Note: the PDK is modified. The flow below ran on ASAP7 with modified .lib files, in which the cells' delays, pin capacitances and power were randomly rescaled. The results are therefore not those of the original ASAP7. The other PDK files (.lef, .gds, wire RC) are unchanged.

===== src/rtl/io_uart_tx_pkg.sv =====
// Shared constants and types for the Kabeta IO-bus UART transmitter.
package kabeta_io_pkg;

  localparam int unsigned DIV_W = 16;

  // Register offsets within the 4-word block
  localparam logic [1:0] TXDATA = 2'd0;
  localparam logic [1:0] STATUS = 2'd1;
  localparam logic [1:0] DIV    = 2'd2;
  localparam logic [1:0] CTRL   = 2'd3;

  // STATUS bit positions
  localparam int unsigned STAT_BUSY    = 0;
  localparam int unsigned STAT_FULL    = 1;
  localparam int unsigned STAT_EMPTY   = 2;
  localparam int unsigned STAT_OVF     = 3;
  localparam int unsigned STAT_CNT_LSB = 4;
  localparam int unsigned STAT_CNT_W   = 4;

  // CTRL bit positions
  localparam int unsigned CTRL_EN = 0;
  localparam int unsigned CTRL_IE = 1;

  typedef enum logic [1:0] {
    ST_IDLE,
    ST_START,
    ST_DATA,
    ST_STOP
  } tx_state_e;

endpackage


===== src/rtl/io_uart_tx_if.sv =====
// Kabeta IO bus: core is master, peripherals are slaves.
interface io_uart_tx_if;
  logic        IO_EnR;
  logic        IO_EnW;
  logic [29:0] IO_Address;
  logic [31:0] IO_DataW;
  logic [31:0] IO_DataR;

  modport master (output IO_EnR, IO_EnW, IO_Address, IO_DataW, input IO_DataR);
  modport slave  (input IO_EnR, IO_EnW, IO_Address, IO_DataW, output IO_DataR);
endinterface


===== src/rtl/io_uart_tx_fifo.sv =====
// Synchronous byte FIFO with first-word fall-through head output.
module io_byte_fifo #(
  parameter int unsigned DEPTH = 4,
  localparam int unsigned AW = $clog2(DEPTH),
  localparam int unsigned CW = AW + 1
) (
  input  logic          clk,
  input  logic          rst_n,
  input  logic          push,
  input  logic          pop,
  input  logic [7:0]    din,
  output logic [7:0]    dout,
  output logic          full,
  output logic          empty,
  output logic [CW-1:0] count
);

  logic [7:0]    mem [DEPTH];
  logic [AW-1:0] wr_ptr;
  logic [AW-1:0] rd_ptr;
  logic          do_push;
  logic          do_pop;

  assign full    = (count == CW'(DEPTH));
  assign empty   = (count == '0);
  assign do_push = push & ~full;
  assign do_pop  = pop & ~empty;
  assign dout    = mem[rd_ptr];

  // Storage write; contents need no reset
  always_ff @(posedge clk) begin
    if (do_push) mem[wr_ptr] <= din;
  end

  // Pointers and occupancy
  always_ff @(posedge clk or negedge rst_n) begin
    if (!rst_n) begin
      wr_ptr <= '0;
      rd_ptr <= '0;
      count  <= '0;
    end else begin
      if (do_push) wr_ptr <= wr_ptr + 1'b1;
      if (do_pop)  rd_ptr <= rd_ptr + 1'b1;
      case ({do_push, do_pop})
        2'b10:   count <= count + 1'b1;
        2'b01:   count <= count - 1'b1;
        default: count <= count;
      endcase
    end
  end

endmodule


===== src/rtl/io_uart_tx.sv =====
// Memory-mapped 8N1 serial transmitter on the Kabeta IO bus.
module io_uart_tx
  import kabeta_io_pkg::*;
#(
  parameter logic [29:0] BASE_ADDR  = 30'h0000_0100,
  parameter int unsigned FIFO_DEPTH = 4,
  parameter logic [15:0] DIV_RESET  = 16'd433
) (
  input  logic         Sys_Clock,
  input  logic         Sys_Reset,
  io_uart_tx_if.slave  io,
  output logic         Dout,
  output logic         Irq
);

  localparam int unsigned CW = $clog2(FIFO_DEPTH) + 1;

  logic             sel;
  logic [1:0]       offset;
  logic             wr_en;
  logic             push;
  logic             pop;
  logic             ovf_set;
  logic             ovf_clr;

  logic [DIV_W-1:0] div_q;
  logic             en_q;
  logic             ie_q;
  logic             ovf_q;

  logic [7:0]       fifo_dout;
  logic             fifo_full;
  logic             fifo_empty;
  logic [CW-1:0]    fifo_count;

  tx_state_e        state_q, state_d;
  logic [DIV_W-1:0] period_q, period_d;
  logic [DIV_W-1:0] baud_q, baud_d;
  logic [2:0]       bit_q, bit_d;
  logic [7:0]       shift_q, shift_d;
  logic             dout_d;
  logic             bit_end;
  logic             load;
  logic             busy;

  assign sel     = (io.IO_Address[29:2] == BASE_ADDR[29:2]);
  assign offset  = io.IO_Address[1:0];
  assign wr_en   = io.IO_EnW & sel;
  assign push    = wr_en & (offset == TXDATA);
  assign ovf_set = push & fifo_full;
  assign ovf_clr = wr_en & (offset == STATUS) & io.IO_DataW[STAT_OVF];
  assign busy    = (state_q != ST_IDLE);
  assign bit_end = (baud_q == period_q);

  io_byte_fifo #(
    .DEPTH (FIFO_DEPTH)
  ) u_fifo (
    .clk   (Sys_Clock),
    .rst_n (Sys_Reset),
    .push  (push),
    .pop   (pop),
    .din   (io.IO_DataW[7:0]),
    .dout  (fifo_dout),
    .full  (fifo_full),
    .empty (fifo_empty),
    .count (fifo_count)
  );

  // Software-visible registers; overflow set beats a same-edge clear
  always_ff @(posedge Sys_Clock or negedge Sys_Reset) begin
    if (!Sys_Reset) begin
      div_q <= DIV_RESET;
      en_q  <= 1'b0;
      ie_q  <= 1'b0;
      ovf_q <= 1'b0;
    end else begin
      if (wr_en && offset == DIV) div_q <= io.IO_DataW[DIV_W-1:0];
      if (wr_en && offset == CTRL) begin
        en_q <= io.IO_DataW[CTRL_EN];
        ie_q <= io.IO_DataW[CTRL_IE];
      end
      ovf_q <= ovf_set | (ovf_q & ~ovf_clr);
    end
  end

  // Combinational read mux, zero when not selected
  always_comb begin
    io.IO_DataR = '0;
    if (io.IO_EnR && sel) begin
      case (offset)
        STATUS: begin
          io.IO_DataR[STAT_BUSY]  = busy;
          io.IO_DataR[STAT_FULL]  = fifo_full;
          io.IO_DataR[STAT_EMPTY] = fifo_empty;
          io.IO_DataR[STAT_OVF]   = ovf_q;
          io.IO_DataR[STAT_CNT_LSB +: STAT_CNT_W] = STAT_CNT_W'(fifo_count);
        end
        DIV:     io.IO_DataR[DIV_W-1:0] = div_q;
        CTRL: begin
          io.IO_DataR[CTRL_EN] = en_q;
          io.IO_DataR[CTRL_IE] = ie_q;
        end
        default: io.IO_DataR = '0;
      endcase
    end
  end

  // Frame sequencing; Dout is registered from next-state values so the
  // start bit appears on the same edge the FSM enters START
  always_comb begin
    state_d  = state_q;
    period_d = period_q;
    baud_d   = baud_q;
    bit_d    = bit_q;
    shift_d  = shift_q;
    pop      = 1'b0;
    load     = 1'b0;
    case (state_q)
      ST_IDLE: begin
        if (en_q && !fifo_empty) load = 1'b1;
      end
      ST_START: begin
        if (bit_end) begin
          state_d = ST_DATA;
          baud_d  = '0;
          bit_d   = '0;
        end else begin
          baud_d = baud_q + 1'b1;
        end
      end
      ST_DATA: begin
        if (bit_end) begin
          baud_d = '0;
          if (bit_q == 3'd7) begin
            state_d = ST_STOP;
          end else begin
            bit_d   = bit_q + 1'b1;
            shift_d = {1'b0, shift_q[7:1]};
          end
        end else begin
          baud_d = baud_q + 1'b1;
        end
      end
      ST_STOP: begin
        if (bit_end) begin
          if (en_q && !fifo_empty) load = 1'b1;
          else                     state_d = ST_IDLE;
        end else begin
          baud_d = baud_q + 1'b1;
        end
      end
      default: state_d = ST_IDLE;
    endcase
    if (load) begin
      state_d  = ST_START;
      pop      = 1'b1;
      shift_d  = fifo_dout;
      period_d = div_q;
      baud_d   = '0;
      bit_d    = '0;
    end
    case (state_d)
      ST_START: dout_d = 1'b0;
      ST_DATA:  dout_d = shift_d[0];
      default:  dout_d = 1'b1;
    endcase
  end

  // FSM, datapath and output registers
  always_ff @(posedge Sys_Clock or negedge Sys_Reset) begin
    if (!Sys_Reset) begin
      state_q  <= ST_IDLE;
      period_q <= '0;
      baud_q   <= '0;
      bit_q    <= '0;
      shift_q  <= '0;
      Dout     <= 1'b1;
      Irq      <= 1'b0;
    end else begin
      state_q  <= state_d;
      period_q <= period_d;
      baud_q   <= baud_d;
      bit_q    <= bit_d;
      shift_q  <= shift_d;
      Dout     <= dout_d;
      Irq      <= ie_q & fifo_empty & ~busy;
    end
  end

endmodule


===== src/flat_wrapper.sv =====
// flat-port wrapper written by rule: the top's interface ports become plain ports
module io_uart_tx_flat import kabeta_io_pkg::*;
#(
  parameter logic [29:0] BASE_ADDR  = 30'h0000_0100,
  parameter int unsigned FIFO_DEPTH = 4,
  parameter logic [15:0] DIV_RESET  = 16'd433
)
  (Sys_Clock, Sys_Reset, Dout, Irq, io_IO_EnR, io_IO_EnW, io_IO_Address, io_IO_DataW, io_IO_DataR);
  io_uart_tx_if io_i ();
  input  logic Sys_Clock;
  input  logic Sys_Reset;
  output logic Dout;
  output logic Irq;
  input wire logic [$bits(io_i.IO_EnR)-1:0] io_IO_EnR;
  input wire logic [$bits(io_i.IO_EnW)-1:0] io_IO_EnW;
  input wire logic [$bits(io_i.IO_Address)-1:0] io_IO_Address;
  input wire logic [$bits(io_i.IO_DataW)-1:0] io_IO_DataW;
  output wire logic [$bits(io_i.IO_DataR)-1:0] io_IO_DataR;
  assign io_i.IO_EnR = io_IO_EnR;
  assign io_i.IO_EnW = io_IO_EnW;
  assign io_i.IO_Address = io_IO_Address;
  assign io_i.IO_DataW = io_IO_DataW;
  assign io_IO_DataR = io_i.IO_DataR;
  io_uart_tx #(.BASE_ADDR(BASE_ADDR), .FIFO_DEPTH(FIFO_DEPTH), .DIV_RESET(DIV_RESET)) u_core (.Sys_Clock(Sys_Clock), .Sys_Reset(Sys_Reset), .io(io_i), .Dout(Dout), .Irq(Irq));
endmodule

===== config.mk =====
export PLATFORM = asap7
export DESIGN_NAME = io_uart_tx_flat
export DESIGN_NICKNAME = d
export VERILOG_FILES = /design/src/rtl/io_uart_tx_pkg.sv /design/src/rtl/io_uart_tx_if.sv /design/src/rtl/io_uart_tx_fifo.sv /design/src/rtl/io_uart_tx.sv /design/src/flat_wrapper.sv
export SDC_FILE = /design/constraint.sdc
export NUM_CORES = 1
export LEC_CHECK = 0
export BUFFER_PORTS_ARGS = -buffer_cell BUFx4_ASAP7_75t_R
export CAP_MARGIN = 20
export CORE_UTILIZATION = 35
export CORNER = TC
export CTS_BUF_LIST = BUFx4_ASAP7_75t_R BUFx8_ASAP7_75t_R
export DETAILED_ROUTE_END_ITERATION = 8
export PLACE_DENSITY = 0.65
export SKIP_CTS_REPAIR_TIMING = 1
export SLEW_MARGIN = 20
export SYNTH_ARGS = -nofsm -noshare
export SYNTH_HDL_FRONTEND = slang
export SYNTH_SLANG_ARGS = --single-unit
export TC_NLDM_LIB_FILES = /design/modified/asap7sc7p5t_AO_RVT_TT_nldm_211120.lib /design/modified/asap7sc7p5t_INVBUF_RVT_TT_nldm_220122.lib /design/modified/asap7sc7p5t_OA_RVT_TT_nldm_211120.lib /design/modified/asap7sc7p5t_SIMPLE_RVT_TT_nldm_211120.lib /design/modified/asap7sc7p5t_SEQ_RVT_TT_nldm_220123.lib

===== constraint.sdc =====
# times in ps, capacitances in fF
create_clock -name Sys_Clock -period 300 [get_ports Sys_Clock]
set_input_delay 60 -clock Sys_Clock [delete_from_list [all_inputs] [get_ports Sys_Clock]]
set_output_delay 60 -clock Sys_Clock [all_outputs]
set_load 5 [all_outputs]

===== asap7_excerpts/config.mk =====
# From asap7/config.mk (excerpt)
# The design's config.mk overrides what is set with ?=.
export DONT_USE_CELLS          = *x1p*_ASAP7* *xp*_ASAP7*
export DONT_USE_CELLS          += SDF* ICG*
export MIN_ROUTING_LAYER       ?= M2
export MIN_CLK_ROUTING_LAYER   ?= M4
export MAX_ROUTING_LAYER       ?= M7

===== asap7_excerpts/tech.lef =====
# From asap7/lef/asap7_tech_1x_201209.lef (excerpt)
LAYER M2
  TYPE ROUTING ;
  DIRECTION HORIZONTAL ;
  WIDTH 0.018 ;
  PITCH 0.045 0.036 ;
END M2
LAYER M3
  TYPE ROUTING ;
  DIRECTION VERTICAL ;
  PITCH 0.036 ;
  WIDTH 0.018 ;
END M3
LAYER M4
  TYPE ROUTING ;
  DIRECTION HORIZONTAL ;
  PITCH 0.048 ;
  WIDTH 0.024 ;
END M4
LAYER M5
  TYPE ROUTING ;
  DIRECTION VERTICAL ;
  PITCH 0.048 ;
  WIDTH 0.024 ;
END M5
LAYER M6
  TYPE ROUTING ;
  DIRECTION HORIZONTAL ;
  PITCH 0.064 ;
  WIDTH 0.032 ;
END M6
LAYER M7
  TYPE ROUTING ;
  DIRECTION VERTICAL ;
  PITCH 0.064 ;
  WIDTH 0.032 ;
  TYPE ROUTING ;
  DIRECTION VERTICAL ;
END M7
# From asap7/lef/asap7sc7p5t_28_R_1x_220121a.lef (excerpt)
SITE asap7sc7p5t
  CLASS CORE ;
  SIZE 0.054 BY 0.270 ;
END asap7sc7p5t

===== asap7_excerpts/setRC.tcl =====
# From asap7/setRC.tcl (excerpt)
# Resistance in kohm and capacitance in fF, per um of wire. Final timing uses extracted values instead.
set_layer_rc -layer M2 -resistance 4.62311E-02 -capacitance 1.84542E-01
set_layer_rc -layer M3 -resistance 3.63251E-02 -capacitance 1.53955E-01
set_layer_rc -layer M4 -resistance 2.03083E-02 -capacitance 1.89434E-01
set_layer_rc -layer M5 -resistance 1.93005E-02 -capacitance 1.71593E-01
set_layer_rc -layer M6 -resistance 1.18619E-02 -capacitance 1.76146E-01
set_layer_rc -layer M7 -resistance 1.25311E-02 -capacitance 1.47030E-01
set_wire_rc -signal -resistance 3.23151E-02 -capacitance 1.73323E-01
set_wire_rc -clock -resistance 5.13971E-02 -capacitance 1.44549E-01

===== asap7_excerpts/modified/cells.lib =====
/* Modified .lib (not the original ASAP7 values) */
/* An excerpt, not the whole library; the values are the modified ones that the flow read. Cells:
   for some kinds of gate, the type with the most total area after synthesis of run 1. Some cells of
   the worst setup path after synthesis of run 1 are included. Some of that path's arcs have their
   delay table, with only the index points near the path's slews and loads. Of an arc's conditions,
   only those that set its delay on the path are kept. The other tables are samples, cut to their
   first index points. Units and nominal conditions, the same in each file, are given once. Other
   cells, attributes and tables are omitted. */
/* /design/modified/asap7sc7p5t_AO_RVT_TT_nldm_211120.lib (modified) */
library (asap7sc7p5t_AO_RVT_TT_nldm_211120) {
  delay_model : table_lookup;
  capacitive_load_unit (1,ff);
  leakage_power_unit : "1pW";
  time_unit : "1ps";
  voltage_unit : "1V";
  input_threshold_pct_fall : 50;
  input_threshold_pct_rise : 50;
  nom_voltage : 0.7;
  output_threshold_pct_fall : 50;
  output_threshold_pct_rise : 50;
  slew_lower_threshold_pct_fall : 10;
  slew_lower_threshold_pct_rise : 10;
  slew_upper_threshold_pct_fall : 90;
  slew_upper_threshold_pct_rise : 90;
  lu_table_template (delay_template_7x7_x1) {
    variable_1 : input_net_transition;
    variable_2 : total_output_net_capacitance;
  }
  cell (AOI21x1_ASAP7_75t_R) {
    area : 0.11664;
    leakage_power () {
      value : 111.724;
    }
    pin (Y) {
      direction : output;
      function : "(!A1 * !B) + (!A2 * !B)";
      timing () {
        related_pin : "A1";
        timing_sense : negative_unate;
        timing_type : combinational;
        cell_rise (delay_template_7x7_x1) {
          index_1 ("5, 10");
          index_2 ("0.36, 0.72");
          values ( \
            "7.23711, 8.59054", \
            "8.34178, 9.68238" \
          );
        }
      }
    }
    pin (A1) {
      direction : input;
      capacitance : 1.55753;
    }
    pin (A2) {
      direction : input;
      capacitance : 1.3486;
    }
    pin (B) {
      direction : input;
      capacitance : 1.58812;
    }
  }
}
/* /design/modified/asap7sc7p5t_INVBUF_RVT_TT_nldm_220122.lib (modified) */
library (asap7sc7p5t_INVBUF_RVT_TT_nldm_211120) {
  lu_table_template (delay_template_7x7_x1) {
    variable_1 : input_net_transition;
    variable_2 : total_output_net_capacitance;
  }
  cell (BUFx2_ASAP7_75t_R) {
    area : 0.0729;
    leakage_power () {
      value : 124.148;
    }
    pin (Y) {
      direction : output;
      function : "A";
      timing () {
        related_pin : "A";
        timing_sense : positive_unate;
        timing_type : combinational;
        cell_fall (delay_template_7x7_x1) {
          index_1 ("5, 10, 20");
          index_2 ("2.88, 5.76, 11.52");
          values ( \
            "13.9865, 17.4073, 23.6982", \
            "15.0961, 18.5173, 24.8084", \
            "17.4324, 20.8101, 27.1675" \
          );
        }
      }
    }
    pin (A) {
      direction : input;
      capacitance : 0.59305;
    }
  }
  cell (INVx1_ASAP7_75t_R) {
    area : 0.04374;
    leakage_power () {
      value : 36.3227;
    }
    pin (Y) {
      direction : output;
      function : "!A";
      timing () {
        related_pin : "A";
        timing_sense : negative_unate;
        timing_type : combinational;
        cell_rise (delay_template_7x7_x1) {
          index_1 ("5, 10, 20");
          index_2 ("0.72, 1.44, 2.88");
          values ( \
            "3.93708, 5.60951, 8.87803", \
            "4.95864, 6.62106, 9.86835", \
            "6.60812, 8.7031, 12.0638" \
          );
        }
      }
    }
    pin (A) {
      direction : input;
      capacitance : 0.663323;
    }
  }
}
/* /design/modified/asap7sc7p5t_OA_RVT_TT_nldm_211120.lib (modified) */
library (asap7sc7p5t_OA_RVT_TT_nldm_211120) {
  lu_table_template (delay_template_7x7_x1) {
    variable_1 : input_net_transition;
    variable_2 : total_output_net_capacitance;
  }
  power_lut_template (power_template_7x7_x1) {
    variable_1 : input_transition_time;
    variable_2 : total_output_net_capacitance;
  }
  cell (OA21x2_ASAP7_75t_R) {
    area : 0.10206;
    leakage_power () {
      value : 168.931;
    }
    pin (Y) {
      direction : output;
      function : "(A1 * B) + (A2 * B)";
      timing () {
        related_pin : "B";
        timing_sense : positive_unate;
        timing_type : combinational;
        when : "(A1 * !A2)";
        cell_rise (delay_template_7x7_x1) {
          index_1 ("5, 10");
          index_2 ("1.44, 2.88");
          values ( \
            "14.3832, 16.8105", \
            "15.1428, 17.5689" \
          );
        }
      }
      internal_power () {
        related_pin : "B";
        when : "(!A1 * A2)";
        rise_power (power_template_7x7_x1) {
          index_1 ("5, 10, 20");
          index_2 ("1.44, 2.88, 5.76");
          values ( \
            "0.151036, 0.158335, 0.16574", \
            "0.147816, 0.154895, 0.162489", \
            "0.144177, 0.147455, 0.155703" \
          );
        }
      }
    }
    pin (A1) {
      direction : input;
      capacitance : 0.538043;
    }
    pin (A2) {
      direction : input;
      capacitance : 0.567344;
    }
    pin (B) {
      direction : input;
      capacitance : 0.555474;
    }
  }
}
/* /design/modified/asap7sc7p5t_SIMPLE_RVT_TT_nldm_211120.lib (modified) */
library (asap7sc7p5t_SIMPLE_RVT_TT_nldm_211120) {
  lu_table_template (delay_template_7x7_x1) {
    variable_1 : input_net_transition;
    variable_2 : total_output_net_capacitance;
  }
  power_lut_template (power_template_7x7_x1) {
    variable_1 : input_transition_time;
    variable_2 : total_output_net_capacitance;
  }
  cell (AND3x1_ASAP7_75t_R) {
    area : 0.08748;
    leakage_power () {
      value : 71.5396;
    }
    pin (Y) {
      direction : output;
      function : "(A * B * C)";
      timing () {
        related_pin : "A";
        timing_sense : positive_unate;
        timing_type : combinational;
        cell_rise (delay_template_7x7_x1) {
          index_1 ("5, 10, 20");
          index_2 ("0.72, 1.44, 2.88");
          values ( \
            "16.8655, 19.7779, 24.7587", \
            "17.8632, 20.8121, 25.7357", \
            "20.0701, 22.9342, 27.9063" \
          );
        }
      }
    }
    pin (A) {
      direction : input;
      capacitance : 0.701808;
    }
    pin (B) {
      direction : input;
      capacitance : 0.658088;
    }
    pin (C) {
      direction : input;
      capacitance : 0.657225;
    }
  }
  cell (NAND2x1_ASAP7_75t_R) {
    area : 0.08748;
    leakage_power () {
      value : 97.622;
    }
    pin (Y) {
      direction : output;
      function : "(!A) + (!B)";
      timing () {
        related_pin : "B";
        timing_sense : negative_unate;
        timing_type : combinational;
        cell_rise (delay_template_7x7_x1) {
          index_1 ("10, 20, 40");
          index_2 ("0.72, 1.44");
          values ( \
            "5.99558, 7.76947", \
            "7.85196, 9.90014", \
            "10.4878, 13.2823" \
          );
        }
      }
      internal_power () {
        related_pin : "B";
        rise_power (power_template_7x7_x1) {
          index_1 ("5, 10");
          index_2 ("0.72, 1.44");
          values ( \
            "0.273392, 0.284267", \
            "0.262636, 0.271157" \
          );
        }
      }
    }
    pin (A) {
      direction : input;
      capacitance : 1.13871;
    }
    pin (B) {
      direction : input;
      capacitance : 1.13888;
    }
  }
  cell (NOR2x1_ASAP7_75t_R) {
    area : 0.08748;
    leakage_power () {
      value : 119.812;
    }
    pin (Y) {
      direction : output;
      function : "(!A * !B)";
      timing () {
        related_pin : "A";
        timing_sense : negative_unate;
        timing_type : combinational;
        cell_rise (delay_template_7x7_x1) {
          index_1 ("5, 10, 20");
          index_2 ("0.72, 1.44");
          values ( \
            "6.07748, 7.91469", \
            "7.06208, 8.91379", \
            "8.62534, 10.6858" \
          );
        }
      }
    }
    pin (A) {
      direction : input;
      capacitance : 1.01137;
    }
    pin (B) {
      direction : input;
      capacitance : 1.02735;
    }
  }
  cell (OR3x1_ASAP7_75t_R) {
    area : 0.08748;
    leakage_power () {
      value : 155.095;
    }
    pin (Y) {
      direction : output;
      function : "(A) + (B) + (C)";
      timing () {
        related_pin : "C";
        timing_sense : positive_unate;
        timing_type : combinational;
        cell_fall (delay_template_7x7_x1) {
          index_1 ("5, 10, 20, 40");
          index_2 ("0.72, 1.44");
          values ( \
            "15.0987, 17.0293", \
            "15.7, 17.6422", \
            "16.8278, 18.7673", \
            "18.8192, 20.7779" \
          );
        }
      }
    }
    pin (A) {
      direction : input;
      capacitance : 0.697981;
    }
    pin (B) {
      direction : input;
      capacitance : 0.652613;
    }
    pin (C) {
      direction : input;
      capacitance : 0.652951;
    }
  }
  cell (TIEHIx1_ASAP7_75t_R) {
    area : 0.04374;
    leakage_power () {
      value : 1.08727;
    }
    pin (H) {
      direction : output;
      function : "1";
    }
  }
  cell (XNOR2x2_ASAP7_75t_R) {
    area : 0.16038;
    leakage_power () {
      value : 340.613;
    }
    pin (Y) {
      direction : output;
      function : "(A * B) + (!A * !B)";
      timing () {
        related_pin : "A";
        timing_sense : positive_unate;
        timing_type : combinational;
        when : "B";
        cell_rise (delay_template_7x7_x1) {
          index_1 ("5, 10");
          index_2 ("1.44, 2.88");
          values ( \
            "15.4174, 18.0193", \
            "16.2303, 18.8319" \
          );
        }
      }
    }
    pin (A) {
      direction : input;
      capacitance : 1.33254;
    }
    pin (B) {
      direction : input;
      capacitance : 1.28828;
    }
  }
}
/* /design/modified/asap7sc7p5t_SEQ_RVT_TT_nldm_220123.lib (modified) */
library (asap7sc7p5t_SEQ_RVT_TT_nldm_220123) {
  lu_table_template (delay_template_7x7) {
    variable_1 : input_net_transition;
    variable_2 : total_output_net_capacitance;
  }
  power_lut_template (passive_power_template_7x1) {
    variable_1 : input_transition_time;
  }
  cell (DFFASRHQNx1_ASAP7_75t_R) {
    area : 0.37908;
    leakage_power () {
      value : 259.7;
    }
    pin (QN) {
      direction : output;
      function : "IQN";
      timing () {
        related_pin : "CLK";
        timing_sense : non_unate;
        timing_type : rising_edge;
        cell_rise (delay_template_7x7) {
          index_1 ("5, 10, 20");
          index_2 ("0.72, 1.44, 2.88");
          values ( \
            "31.7973, 35.013, 40.301", \
            "32.8666, 36.0813, 41.3728", \
            "34.947, 38.1723, 43.4582" \
          );
        }
      }
    }
    pin (CLK) {
      direction : input;
      capacitance : 0.560108;
      internal_power () {
        when : "(!D * !RESETN * !SETN * !QN)";
        rise_power (passive_power_template_7x1) {
          index_1 ("5, 10");
          values ( \
            "0.301726, 0.298442" \
          );
        }
      }
    }
    pin (D) {
      direction : input;
      capacitance : 0.679632;
    }
    pin (RESETN) {
      direction : input;
      capacitance : 0.895146;
    }
    pin (SETN) {
      direction : input;
      capacitance : 1.30613;
    }
    ff (IQN,IQNN) {
      clear : "!SETN";
      clocked_on : "CLK";
      next_state : "!D";
      preset : "!RESETN";
    }
  }
}

The following results are with the modified .lib, not the original.
Use of the excerpt's cells after synthesis of run 1.
Instances and area: DFFASRHQNx1 (number 73, total area 27.673 um^2); NAND2x1 (number 77, total area 6.736 um^2); OA21x2 (number 59, total area 6.022 um^2); BUFx2 (number 45, total area 3.280 um^2); XNOR2x2 (number 19, total area 3.047 um^2); AND3x1 (number 32, total area 2.799 um^2); INVx1 (number 49, total area 2.143 um^2); AOI21x1 (number 15, total area 1.750 um^2); NOR2x1 (number 19, total area 1.662 um^2); OR3x1 (number 16, total area 1.400 um^2); TIEHIx1 (number 1, total area 0.044 um^2); other types (26) (number 166, total area 25.078 um^2); all cells (number 571, total area 81.633 um^2).

Worst setup path after synthesis of run 1, arc by arc. No wires, ideal clock.

Kind: in2reg. Arrival at the input port: 60.0 ps.

Arcs: OR4x1 (pins D -> Y, edge in and out fall -> fall, slew at the input 0.0 ps, load capacitance 0.60 fF, cell delay 18.9 ps); OR5x1 (pins E -> Y, edge in and out fall -> fall, slew at the input 7.1 ps, load capacitance 2.40 fF, cell delay 29.8 ps); OR5x1 (pins E -> Y, edge in and out fall -> fall, slew at the input 15.2 ps, load capacitance 1.22 fF, cell delay 27.4 ps); OR3x1 (pins C -> Y, edge in and out fall -> fall, slew at the input 10.8 ps, load capacitance 1.25 fF, cell delay 17.2 ps); BUFx2 (pins A -> Y, edge in and out fall -> fall, slew at the input 8.4 ps, load capacitance 9.04 fF, cell delay 21.7 ps); OR3x1 (pins C -> Y, edge in and out fall -> fall, slew at the input 22.3 ps, load capacitance 0.59 fF, cell delay 16.7 ps); BUFx2 (pins A -> Y, edge in and out fall -> fall, slew at the input 6.1 ps, load capacitance 6.97 fF, cell delay 19.0 ps); BUFx2 (pins A -> Y, edge in and out fall -> fall, slew at the input 17.9 ps, load capacitance 7.39 fF, cell delay 22.1 ps); NAND2x1 (pins B -> Y, edge in and out fall -> rise, slew at the input 18.9 ps, load capacitance 0.56 fF, cell delay 7.2 ps); OA21x2 (pins B -> Y, edge in and out rise -> rise, slew at the input 8.1 ps, load capacitance 0.68 fF, cell delay 13.6 ps).

Arrival: 253.6 ps. Required time: 292.0 ps. Setup slack: 38.4 ps.

The following results are with the modified .lib, not the original.
==> results of run 1 <==
[Yosys cell counts, drive strengths merged]
cell,count,share of area (%)
NOR2,19,2.0
OR4,6,0.75
AOI22,1,0.18
AND5,3,0.86
OAI21,12,1.7
AO221,6,1.1
OR2,9,0.96
AO31,2,0.57
OR3,16,1.7
AO32,2,0.32
OAI22,4,0.71
OA21,59,7.4
NAND2,77,8.3
AO21,19,2.1
INV,49,2.6
AO211,1,0.29
AOI21,15,2.1
XNOR2,24,4.8
XOR2,3,0.59
DFFASRHQN,73,34
TIELO,1,0.054
AND2,16,1.7
OR5,6,0.86
NOR3,1,0.20
AO22,1,0.16
OA211,26,3.7
DFFHQN,32,11
BUF,48,4.3
TIEHI,1,0.054
OA22,1,0.18
AND4,4,0.50
AOI211,2,0.43
AND3,32,3.4
[cell families after synthesis]
logic type                count (synthesis)  share of synthesized area, %
AOI/OAI and AO/OA                       151                          20.9
xor gates and xnor gates                 27                          5.39
buffers and inverters                    97                          6.97
DFF                                     105                          45.3
other                                     2                         0.107
and+or+nand+nor                         189                          21.3
[through the flow]
step	utilization (%)	hold slack, ps
3_3_place_gp	40.6	39.9
6_report	41.9	29.8
2_1_floorplan	-	38.4
3_5_place_dp	40.6	39.7
4_1_cts	41.9	30.1
5_1_grt	41.9	26.9
[power breakdown]
group	leakage, nW	internal (W)	switching, W
combinational	65.5	0.0000273	0.0000308
sequential	17.9	0.000374	0.00000000284
clock	1.89	0.000119	0.000190
[state kept, by name, indices dropped and copies added, names as in the netlist]
signal                flops
u_core.period_q          16
u_core.u_fifo.mem        32
u_core.ie_q               1
u_core.state_q            2
u_core.u_fifo.rd_ptr      2
u_core.baud_q            16
u_core.en_q               1
u_core.Irq                1
u_core.ovf_q              1
u_core.Dout               1
u_core.u_fifo.count       3
u_core.div_q             16
u_core.bit_q              3
u_core.u_fifo.wr_ptr      2
u_core.shift_q            8
[worst max-delay path: stages, from the launching register on]
cell         delay [ps]
DFFASRHQNx1          59
AND3x1               36
AO22x1               26
AND3x1               20
BUFx4                19
[area by class of cell]
type,count,area [um^2],area share [%]
clock buffer,9,0.919,0.953
timing repair buffer,84,8.38,8.70
clock inverter,7,1.90,1.97
tap,112,3.27,3.39
multi-input combinational,367,38.9,40.3
tie,89,3.89,4.04
inverter,49,2.14,2.22
sequential,105,37.0,38.4
[metal layers]
layer / vias to the layer above / routed length, um
M3: 199 / 699
M6: 0 / 0
M2: 2968 / 636
M4: 56 / 103
M5: 0 / 50
M7: - / 0
M1: 2093 / -
[worst max path at each step]
stage                                                   from                                end  slack (ps)  cells past startpoint
after global routing      u_core.u_fifo.count[0]$_DFFE_PN0P_                     io_IO_DataR[2]          23                      4
final                     u_core.u_fifo.count[0]$_DFFE_PN0P_                     io_IO_DataR[2]          32                      4
after CTS                                   io_IO_Address[7]                    io_IO_DataR[15]          32                      6
after global placement                      io_IO_Address[7]  u_core.u_fifo.mem[1][3]$_DFFE_PP_          29                      9
after detailed placement                    io_IO_Address[7]  u_core.u_fifo.mem[1][3]$_DFFE_PP_          28                      9
after floorplan                            io_IO_Address[16]  u_core.u_fifo.mem[1][5]$_DFFE_PP_          38                     10
[layout by cell type (no fill, tap or decap), drive strengths merged, types with 3 or more instances in the layout]
cell type	count
AND2	16
AND3	32
AND4	4
AND5	3
AO21	19
AO221	6
AOI21	15
BUF	93
CKINVDC	5
DFFASRHQN	73
DFFHQN	32
INV	51
NAND2	77
NOR2	19
OA21	59
OA211	26
OAI21	12
OAI22	4
OR2	9
OR3	16
OR4	6
OR5	6
TIEHI	73
TIELO	16
XNOR2	24
XOR2	3
==> flow_summary.yaml, run 1 <==
clock_tree:
  cts_tree: "done"
  path_clk_slew_ps: 26
  cts_inserted_buffers: 9
  cts_buffer_depth: 2
  numClockSinks: 105
  ctsHtreeMaxLevel: 3
  cts_root_buffer: "BUFx4"
  insertion_delay_ps: 47
setup_path:
  r2r-end: "u_core.u_fifo.count[1]$_DFFE_PN0P_"
  worstPathRequired_ps: 240
  worstSetupStartpointType: "flop"
  reg2reg_slack_ps: 35
  r2r_start: "u_core.baud_q[9]$_DFFE_PN0P_"
  reg2reg_depth: 8
  cp-end-kind: "output pin"
  path_class: "flop to output pin"
  path_max_fanout: 8
  cp.arrival_ps: 208
die:
  fp.dieW_um: 17.3
  io_pins: 100
  rows: 56
  start_util_pct: 35.5
  die_h_um: 17.3
  die_area_um2: 298
  coreArea_um2: 230
hold_path:
  hold_class: "input port to asynchronous set/reset pin"
sta:
  finalSetupTns_ps: 0
  setup_slack_ps: 32.3
  fin_crit_sh_pct: 89.2
  rsz0062_at_grt: "no"
  tightest_slew_ps: 147
  hold_viol: 0
  clock_skew_ps: 5.63
  timing.final.crit_period_ps: 268
  max_freq_mhz: 3740
  slew_headroom_pct: 54.1
  slew_viol_final: 0
  setup_viol: 0
yosys:
  ys_warn_count: 1
  synth-seq-cells: 105
  postSynthCellCount: 571
  netlist_area_um2: 81.6
  synth.avg_cell_area_um2: 0.143
  ys_types: 37
  synth.yosys.seq_area_share_pct: 45.3
job:
  max_cap_viol_count: 0
placement:
  pre_cts_slack_ps: 28.1
  hpwlAfterDp_mm: 1.13
  dp.cells: 806
  dpl_cell_area_um2: 93.5
  portBuffers: 67
  gp_congestion: 0.535
final_layout:
  fill_cells: 1176
  drive_gt1_share_pct: 34.1
  diodes: 0
  fin_nets: 771
  fin_area_um2: 96.4
  fin_cells: 822
  area_delta_synth_final_pct: 18.0
route:
  drt-pass1-iter-count: 3
  vias_per_cell: 6.47
  antenna_left: 0
  wire_per_inst_um: 1.81
  drt-total-wl_mm: 1.49
  drc: 0
  vias: 5316
  drt_iter0_drc: 170
power:
  power.leakage_nw: 85.3
  p_total_w: 0.000742
  power.density_nw_per_um2: 7700
  irDropWorstVdd_uv: 3030
global_route:
  grt_overflow_total: 0
  grt_usage_pct: 6.22
  busiest_layer: "M2"
  use_m4_pct: 1.86
  grt_pass1_wl_mm: 2.44
  use_m2_pct: 15.0
  grt_pass1_vias: 4911
  gr-usage-m3_pct: 11.8
  grt_max_degree: 52
status:
  status: "completed"
No activity file was read; power rests on OpenSTA's default activity.
==> inputs of run 2 (changes only) <==
--- a/config.mk
+++ b/config.mk
@@ -16,5 +16,7 @@
 export SLEW_MARGIN = 20
 export SYNTH_ARGS = -nofsm -noshare
 export SYNTH_HDL_FRONTEND = slang
+export SYNTH_HIERARCHICAL = 1
+export SYNTH_MINIMUM_KEEP_SIZE = 0
 export SYNTH_SLANG_ARGS = --single-unit
 export TC_NLDM_LIB_FILES = /design/modified/asap7sc7p5t_AO_RVT_TT_nldm_211120.lib /design/modified/asap7sc7p5t_INVBUF_RVT_TT_nldm_220122.lib /design/modified/asap7sc7p5t_OA_RVT_TT_nldm_211120.lib /design/modified/asap7sc7p5t_SIMPLE_RVT_TT_nldm_211120.lib /design/modified/asap7sc7p5t_SEQ_RVT_TT_nldm_220123.lib
The following results are with the modified .lib, not the original.
==> flow_summary.yaml, run 2 <==
setup_path:
  worstSetupStartpointType: "input port"
  cp.arrival_ps: 236
  worstPathRequired_ps: 240
  path_class: "input port to output pin"
  cp-end-kind: "output pin"
  path_max_fanout: 9
final_layout:
  fin_nets: 793
  drive_gt1_share_pct: 31.4
  post-route-util_pct: 42.0
  area_delta_synth_final_pct: 17.1
  final_common_cell: "BUFx4"
  largest_register_ffs: 32
  largest_register: "u_core/u_fifo/mem"
  mostFrequentLayoutCells: "76 x BUFx4, 73 x DFFASRHQNx1, 73 x TIEHIx1"
  fill_cells: 1156
  diodes: 0
sta:
  slew_headroom_pct: 64.9
  timing.final.crit_period_ps: 296
  max_freq_mhz: 3380
  setup_slack_ps: 4.21
  setup_viol: 0
  rsz0062_at_grt: "no"
  tightest_slew_ps: 112
  slew_viol_final: 0
  holdWs_ps: 32.6
  clock_skew_ps: 5.22
  hold_viol: 0
  fin_crit_sh_pct: 98.6
global_route:
  grt_pass1_vias: 4973
  grt_usage_pct: 6.36
  grt_pass1_wl_mm: 2.50
  grt_max_degree: 56
  grt_overflow_total: 0
placement:
  gp_congestion: 0.577
  pre_cts_slack_ps: 0.670
  portBuffers: 67
  hpwlAfterDp_mm: 1.19
die:
  die_area_um2: 304
  coreArea_um2: 233
  fp.dieW_um: 17.4
  io_pins: 100
  start_util_pct: 35.9
  rows: 56
  die_h_um: 17.4
yosys:
  synth-main-ff-cell: "DFFASRHQNx1"
  synth_comb_area_leader: "simple AND/OR/NAND/NOR gates"
  synthAdderAreaFrac_pct: 0
  netlist_top_cells_area: "DFFASRHQNx1 33%, DFFHQNx1 11%, NAND2x1 7.1%"
  synth_xor_area_share_pct: 5.43
  postSynthCellCount: 591
  synth-compound-area-share_pct: 20.2
  synthTopCellsByCount: "73 x DFFASRHQNx1, 68 x NAND2x1, 59 x INVx1, 54 x OA21x2, 42 x AND3x1"
  synth-seq-cells: 105
  ys_types: 46
  yosysTopAreaCell: "DFFASRHQNx1"
  yosys.area.top_type_share_pct: 33.1
  synthArstFlopShare_pct: 69.5
  post-synth-top-count-cell: "DFFASRHQNx1"
  ys_warn_count: 34
  synth.avg_cell_area_um2: 0.141
  synthSimpleGateAreaFrac_pct: 21.5
  synth.yosys.seq_area_share_pct: 44.3
  netlist_area_um2: 83.5
clock_tree:
  cts_buffer_depth: 2
  ctsHtreeMaxLevel: 3
  path_clk_slew_ps: 25
  cts_root_buffer: "BUFx4"
  numClockSinks: 105
  cts_tree: "done"
  insertion_delay_ps: 47
  cts_inserted_buffers: 9
route:
  drt_iter0_drc: 165
  drt-pass1-iter-count: 4
  vias_per_cell: 6.53
  antenna_left: 0
  drt-total-wl_mm: 1.58
  drc: 0
  wire_per_inst_um: 1.87
  vias: 5512
power:
  irDropWorstVdd_uv: 2990
  power.leakage_nw: 88.3
  power.density_nw_per_um2: 7720
  p_total_w: 0.000755
status:
  status: "completed"
hold_path:
  hold_class: "input port to flop"
job:
  max_cap_viol_count: 0
run 2: cell count changes after synthesis, sizes merged, moves of 5 or more:
cell | before | now
AND3 | 32 | 42
AO21 | 19 | 40
AO221 | 6 | 0
AO32 | 2 | 13
INV | 49 | 61
NAND2 | 77 | 69
NOR2 | 19 | 26
OA21 | 59 | 54
OA211 | 26 | 11
OAI21 | 12 | 7
run 2: metal layers:
| layer | vias up | wire length [um] | track usage, % |
|---|---|---|---|
| M1 | 2152 | - | - |
| M2 | 3064 | 668 | 15.4 |
| M3 | 237 | 746 | 12.1 |
| M4 | 59 | 112 | 1.62 |
| M5 | 0 | 52 | 2.11 |
| M6 | 0 | 0 | 0 |
| M7 | - | 0 | 0 |
run 2: path summary, 6_finish.rpt:
kind	slack, ps	end	depth (start not counted)	startpoint
setup reg to reg	18	u_core/bit_q[1]$_DFFE_PN0P_	8	u_core/baud_q[4]$_DFFE_PN0P_
min in group asynchronous	35	u_core/div_q[13]$_DFFE_PN0P_	1	Sys_Reset
hold / removal	33	u_core/div_q[14]$_DFFE_PN0P_	2	io_IO_DataW[14]
hold reg to reg	37	u_core/u_fifo/mem[1][5]$_DFFE_PP_	1	u_core/u_fifo/mem[1][5]$_DFFE_PP_
max in group asynchronous	200	u_core/baud_q[5]$_DFFE_PN0P_	2	Sys_Reset
setup / recovery	4	io_IO_DataR[10]	9	io_IO_Address[27]
run 2: area by class of cell:
class | count | area (um^2) | area share (%)
tie | 89 | 3.89 | 3.98
timing repair buffer | 85 | 8.65 | 8.84
clock buffer | 9 | 0.919 | 0.939
sequential | 105 | 37.0 | 37.8
tap | 112 | 3.27 | 3.34
clock inverter | 7 | 1.92 | 1.97
multi-input combinational | 376 | 39.4 | 40.3
inverter | 61 | 2.73 | 2.79
run 2: cell families (layout without fill, tap and decap cells):
group	after synthesis	after routing
buf+inv	107	162
flops	105	105
other cells	3	89
xor+xnor	28	28
simple gates	193	193
compound gates	155	155
run 2: per-stage QoR:
step,instances,cell area [um^2],TNS [ps]
CTS,844,97.8,-0.334
global route,844,97.8,0
finish,844,97.8,0
detailed placement,828,94.9,0
global placement,828,94.9,0
floorplan,677,87.3,0
run 2: worst max-delay path, stage by stage:
cell and delay [ps]:
BUFx4 14, OR4x1 20, OR5x1 25, OR5x1 25, OR4x2 30, OR3x1 19
BUFx6f 14, NOR2x1 7, BUFx4 18
run 2: where the power goes:
group / switching [W] / leakage, nW / internal, W
clock network: 0.000194 / 1.89 / 0.000120
registers: 0.000000000854 / 18.3 / 0.000384
logic: 0.0000305 / 68.1 / 0.0000266
==> inputs of run 3 (changes only) <==
--- a/config.mk
+++ b/config.mk
@@ -7,11 +7,12 @@
 export LEC_CHECK = 0
 export BUFFER_PORTS_ARGS = -buffer_cell BUFx4_ASAP7_75t_R
 export CAP_MARGIN = 20
+export CORE_ASPECT_RATIO = 0.8
 export CORE_UTILIZATION = 35
 export CORNER = TC
 export CTS_BUF_LIST = BUFx4_ASAP7_75t_R BUFx8_ASAP7_75t_R
 export DETAILED_ROUTE_END_ITERATION = 8
-export PLACE_DENSITY = 0.65
+export PLACE_DENSITY = 0.67
 export SKIP_CTS_REPAIR_TIMING = 1
 export SLEW_MARGIN = 20
 export SYNTH_ARGS = -nofsm -noshare
==> constraint.sdc (replaced) <==
# times in ps, capacitances in fF
create_clock -name Sys_Clock -period 239 [get_ports Sys_Clock]
set_input_delay 47.8 -clock Sys_Clock [delete_from_list [all_inputs] [get_ports Sys_Clock]]
set_output_delay 47.8 -clock Sys_Clock [all_outputs]
set_load 5 [all_outputs]
The following results are with the modified .lib, not the original.
==> flow_summary.yaml, run 3 (synthesis results as in run 2) <==
status:
  status: "finished, violations left"
  violations: "setup timing"
route:
  wl_m2_um: 751
  vias: 5820
  wire_per_inst_um: 1.94
  drc: 0
  drt_iter0_drc: 182
  wl_m4_um: 140
  antenna_left: 0
  m3_length_um: 763
  drt-pass1-iter-count: 3
  drt-total-wl_mm: 1.70
  vias_per_cell: 6.64
die:
  coreArea_um2: 233
  die_h_um: 15.8
  fp.dieW_um: 19.3
  die_area_um2: 305
  start_util_pct: 35.9
  rows: 50
  io_pins: 100
setup_path:
  r2r-end: "u_core/u_fifo/count[2]$_DFFE_PN0P_"
  r2r_start: "u_core/baud_q[10]$_DFFE_PN0P_"
  worstSetupStartpointType: "input port"
  cp.arrival_ps: 208
  reg2reg_depth: 10
  critical_path.endpoint: "io_IO_DataR[8]"
  reg2reg_slack_ps: -2
  cp-end-kind: "output pin"
  cp-startpoint: "io_IO_Address[27]"
  path_class: "input port to output pin"
  worstPathRequired_ps: 191
  path_max_fanout: 9
clock_tree:
  cts_root_buffer: "BUFx4"
  numClockSinks: 105
  cts_inserted_buffers: 9
  ctsHtreeMaxLevel: 3
  path_clk_slew_ps: 24
  cts_tree: "done"
  cts_buffer_depth: 2
  insertion_delay_ps: 48
sta:
  slew_headroom_pct: 48.5
  tightest_slew_ps: 165
  slew_viol_final: 0
  max_freq_mhz: 3920
  clock_skew_ps: 6.30
  setup_slack_ps: -16.4
  setup_viol: 18
  fin_crit_sh_pct: 107
  hold_viol: 0
  holdWs_ps: 14.7
  rsz0062_at_grt: "yes"
  timing.final.crit_period_ps: 255
global_route:
  grt_overflow_total: 0
  grt_max_degree: 59
  grt_pass1_vias: 5026
  grt_usage_pct: 6.77
  grt_pass1_wl_mm: 2.61
final_layout:
  diodes: 0
  post-route-util_pct: 44.2
  area_delta_synth_final_pct: 23.2
  largest_register: "u_core/u_fifo/mem"
  multi_input_area_um2: 40.3
  largest_register_ffs: 32
  drive_gt1_share_pct: 36.6
  fill_cells: 1124
  fin_nets: 838
  register_area_um2: 37.0
  mostFrequentLayoutCells: "73 x DFFASRHQNx1, 73 x TIEHIx1, 67 x NAND2x1"
placement:
  portBuffers: 67
  pre_cts_slack_ps: -29.6
  hpwlAfterDp_mm: 1.26
  gp_congestion: 0.539
job:
  max_cap_viol_count: 0
power:
  irDropWorstVdd_uv: 4110
  power.leakage_nw: 100
  p_total_w: 0.000945
  power.density_nw_per_um2: 9190
hold_path:
  hold_class: "input port to asynchronous set/reset pin"
[run 3: cell count changes in the layout (fill, tap and decap cells not counted), sizes merged]
cell	before	now
INV	63	64
CKINVDC	5	4
BUF	94	139
[run 3: per-layer routing]
| metal | part of all wire, % | global-route usage [%] | vias to the layer above |
|---|---|---|---|
| M6 | 0 | 0 | 0 |
| M7 | 0 | 0 | - |
| M2 | 44 | 17.5 | 3242 |
| M5 | 2.8 | 1.59 | 0 |
| M4 | 8.2 | 2.18 | 50 |
| M1 | - | - | 2240 |
| M3 | 45 | 12.1 | 288 |
[run 3: area by class of cell]
class | instances | share of cell area, %
multi-input combinational | 376 | 39.2
clock buffer | 9 | 0.893
clock inverter | 7 | 1.64
tap | 100 | 2.83
timing repair buffer | 130 | 13.0
sequential | 105 | 36.0
inverter | 61 | 2.71
tie | 89 | 3.78
[run 3: how the worst min path moves through the flow]
stage | startpoint | end | slack, ps | cells past startpoint
after CTS | io_IO_DataW[11] | u_core/div_q[11]$_DFFE_PN0P_ | 17 | 2
after detailed placement | u_core/u_fifo/mem[1][5]$_DFFE_PP_ | u_core/u_fifo/mem[1][5]$_DFFE_PP_ | 38 | 1
after global placement | u_core/u_fifo/mem[1][5]$_DFFE_PP_ | u_core/u_fifo/mem[1][5]$_DFFE_PP_ | 37 | 1
after global routing | io_IO_DataW[8] | u_core/div_q[8]$_DFFE_PN1P_ | 13 | 2
after floorplan | Sys_Reset | u_core/Dout$_DFF_PN1_ | 31 | 0
final | Sys_Reset | u_core/baud_q[14]$_DFFE_PN0P_ | 15 | 2
[run 3: power breakdown]
part | switching, W | internal, W | leakage [nW]
logic | 0.0000396 | 0.0000356 | 79.9
clock network | 0.000240 | 0.000149 | 1.88
registers | 0.00000000110 | 0.000482 | 18.3
[run 3: worst max-delay path, stage by stage]
cell	delay, ps
BUFx6f	8
OR4x1	20
OR5x1	20
OR5x1	20
OR4x2	29
OR3x1	18
BUFx6f	13
NOR2x1	10
BUFx4f	13
[run 3: per-stage QoR]
stage,setup TNS (ps),cell area (um^2),std cells
3_5_place_dp,-1146,97.7,846
3_3_place_gp,-1112,97.7,846
5_1_grt,-252,103,877
4_1_cts,-381,100,862
6_report,-174,103,877
2_1_floorplan,-134,87.5,677
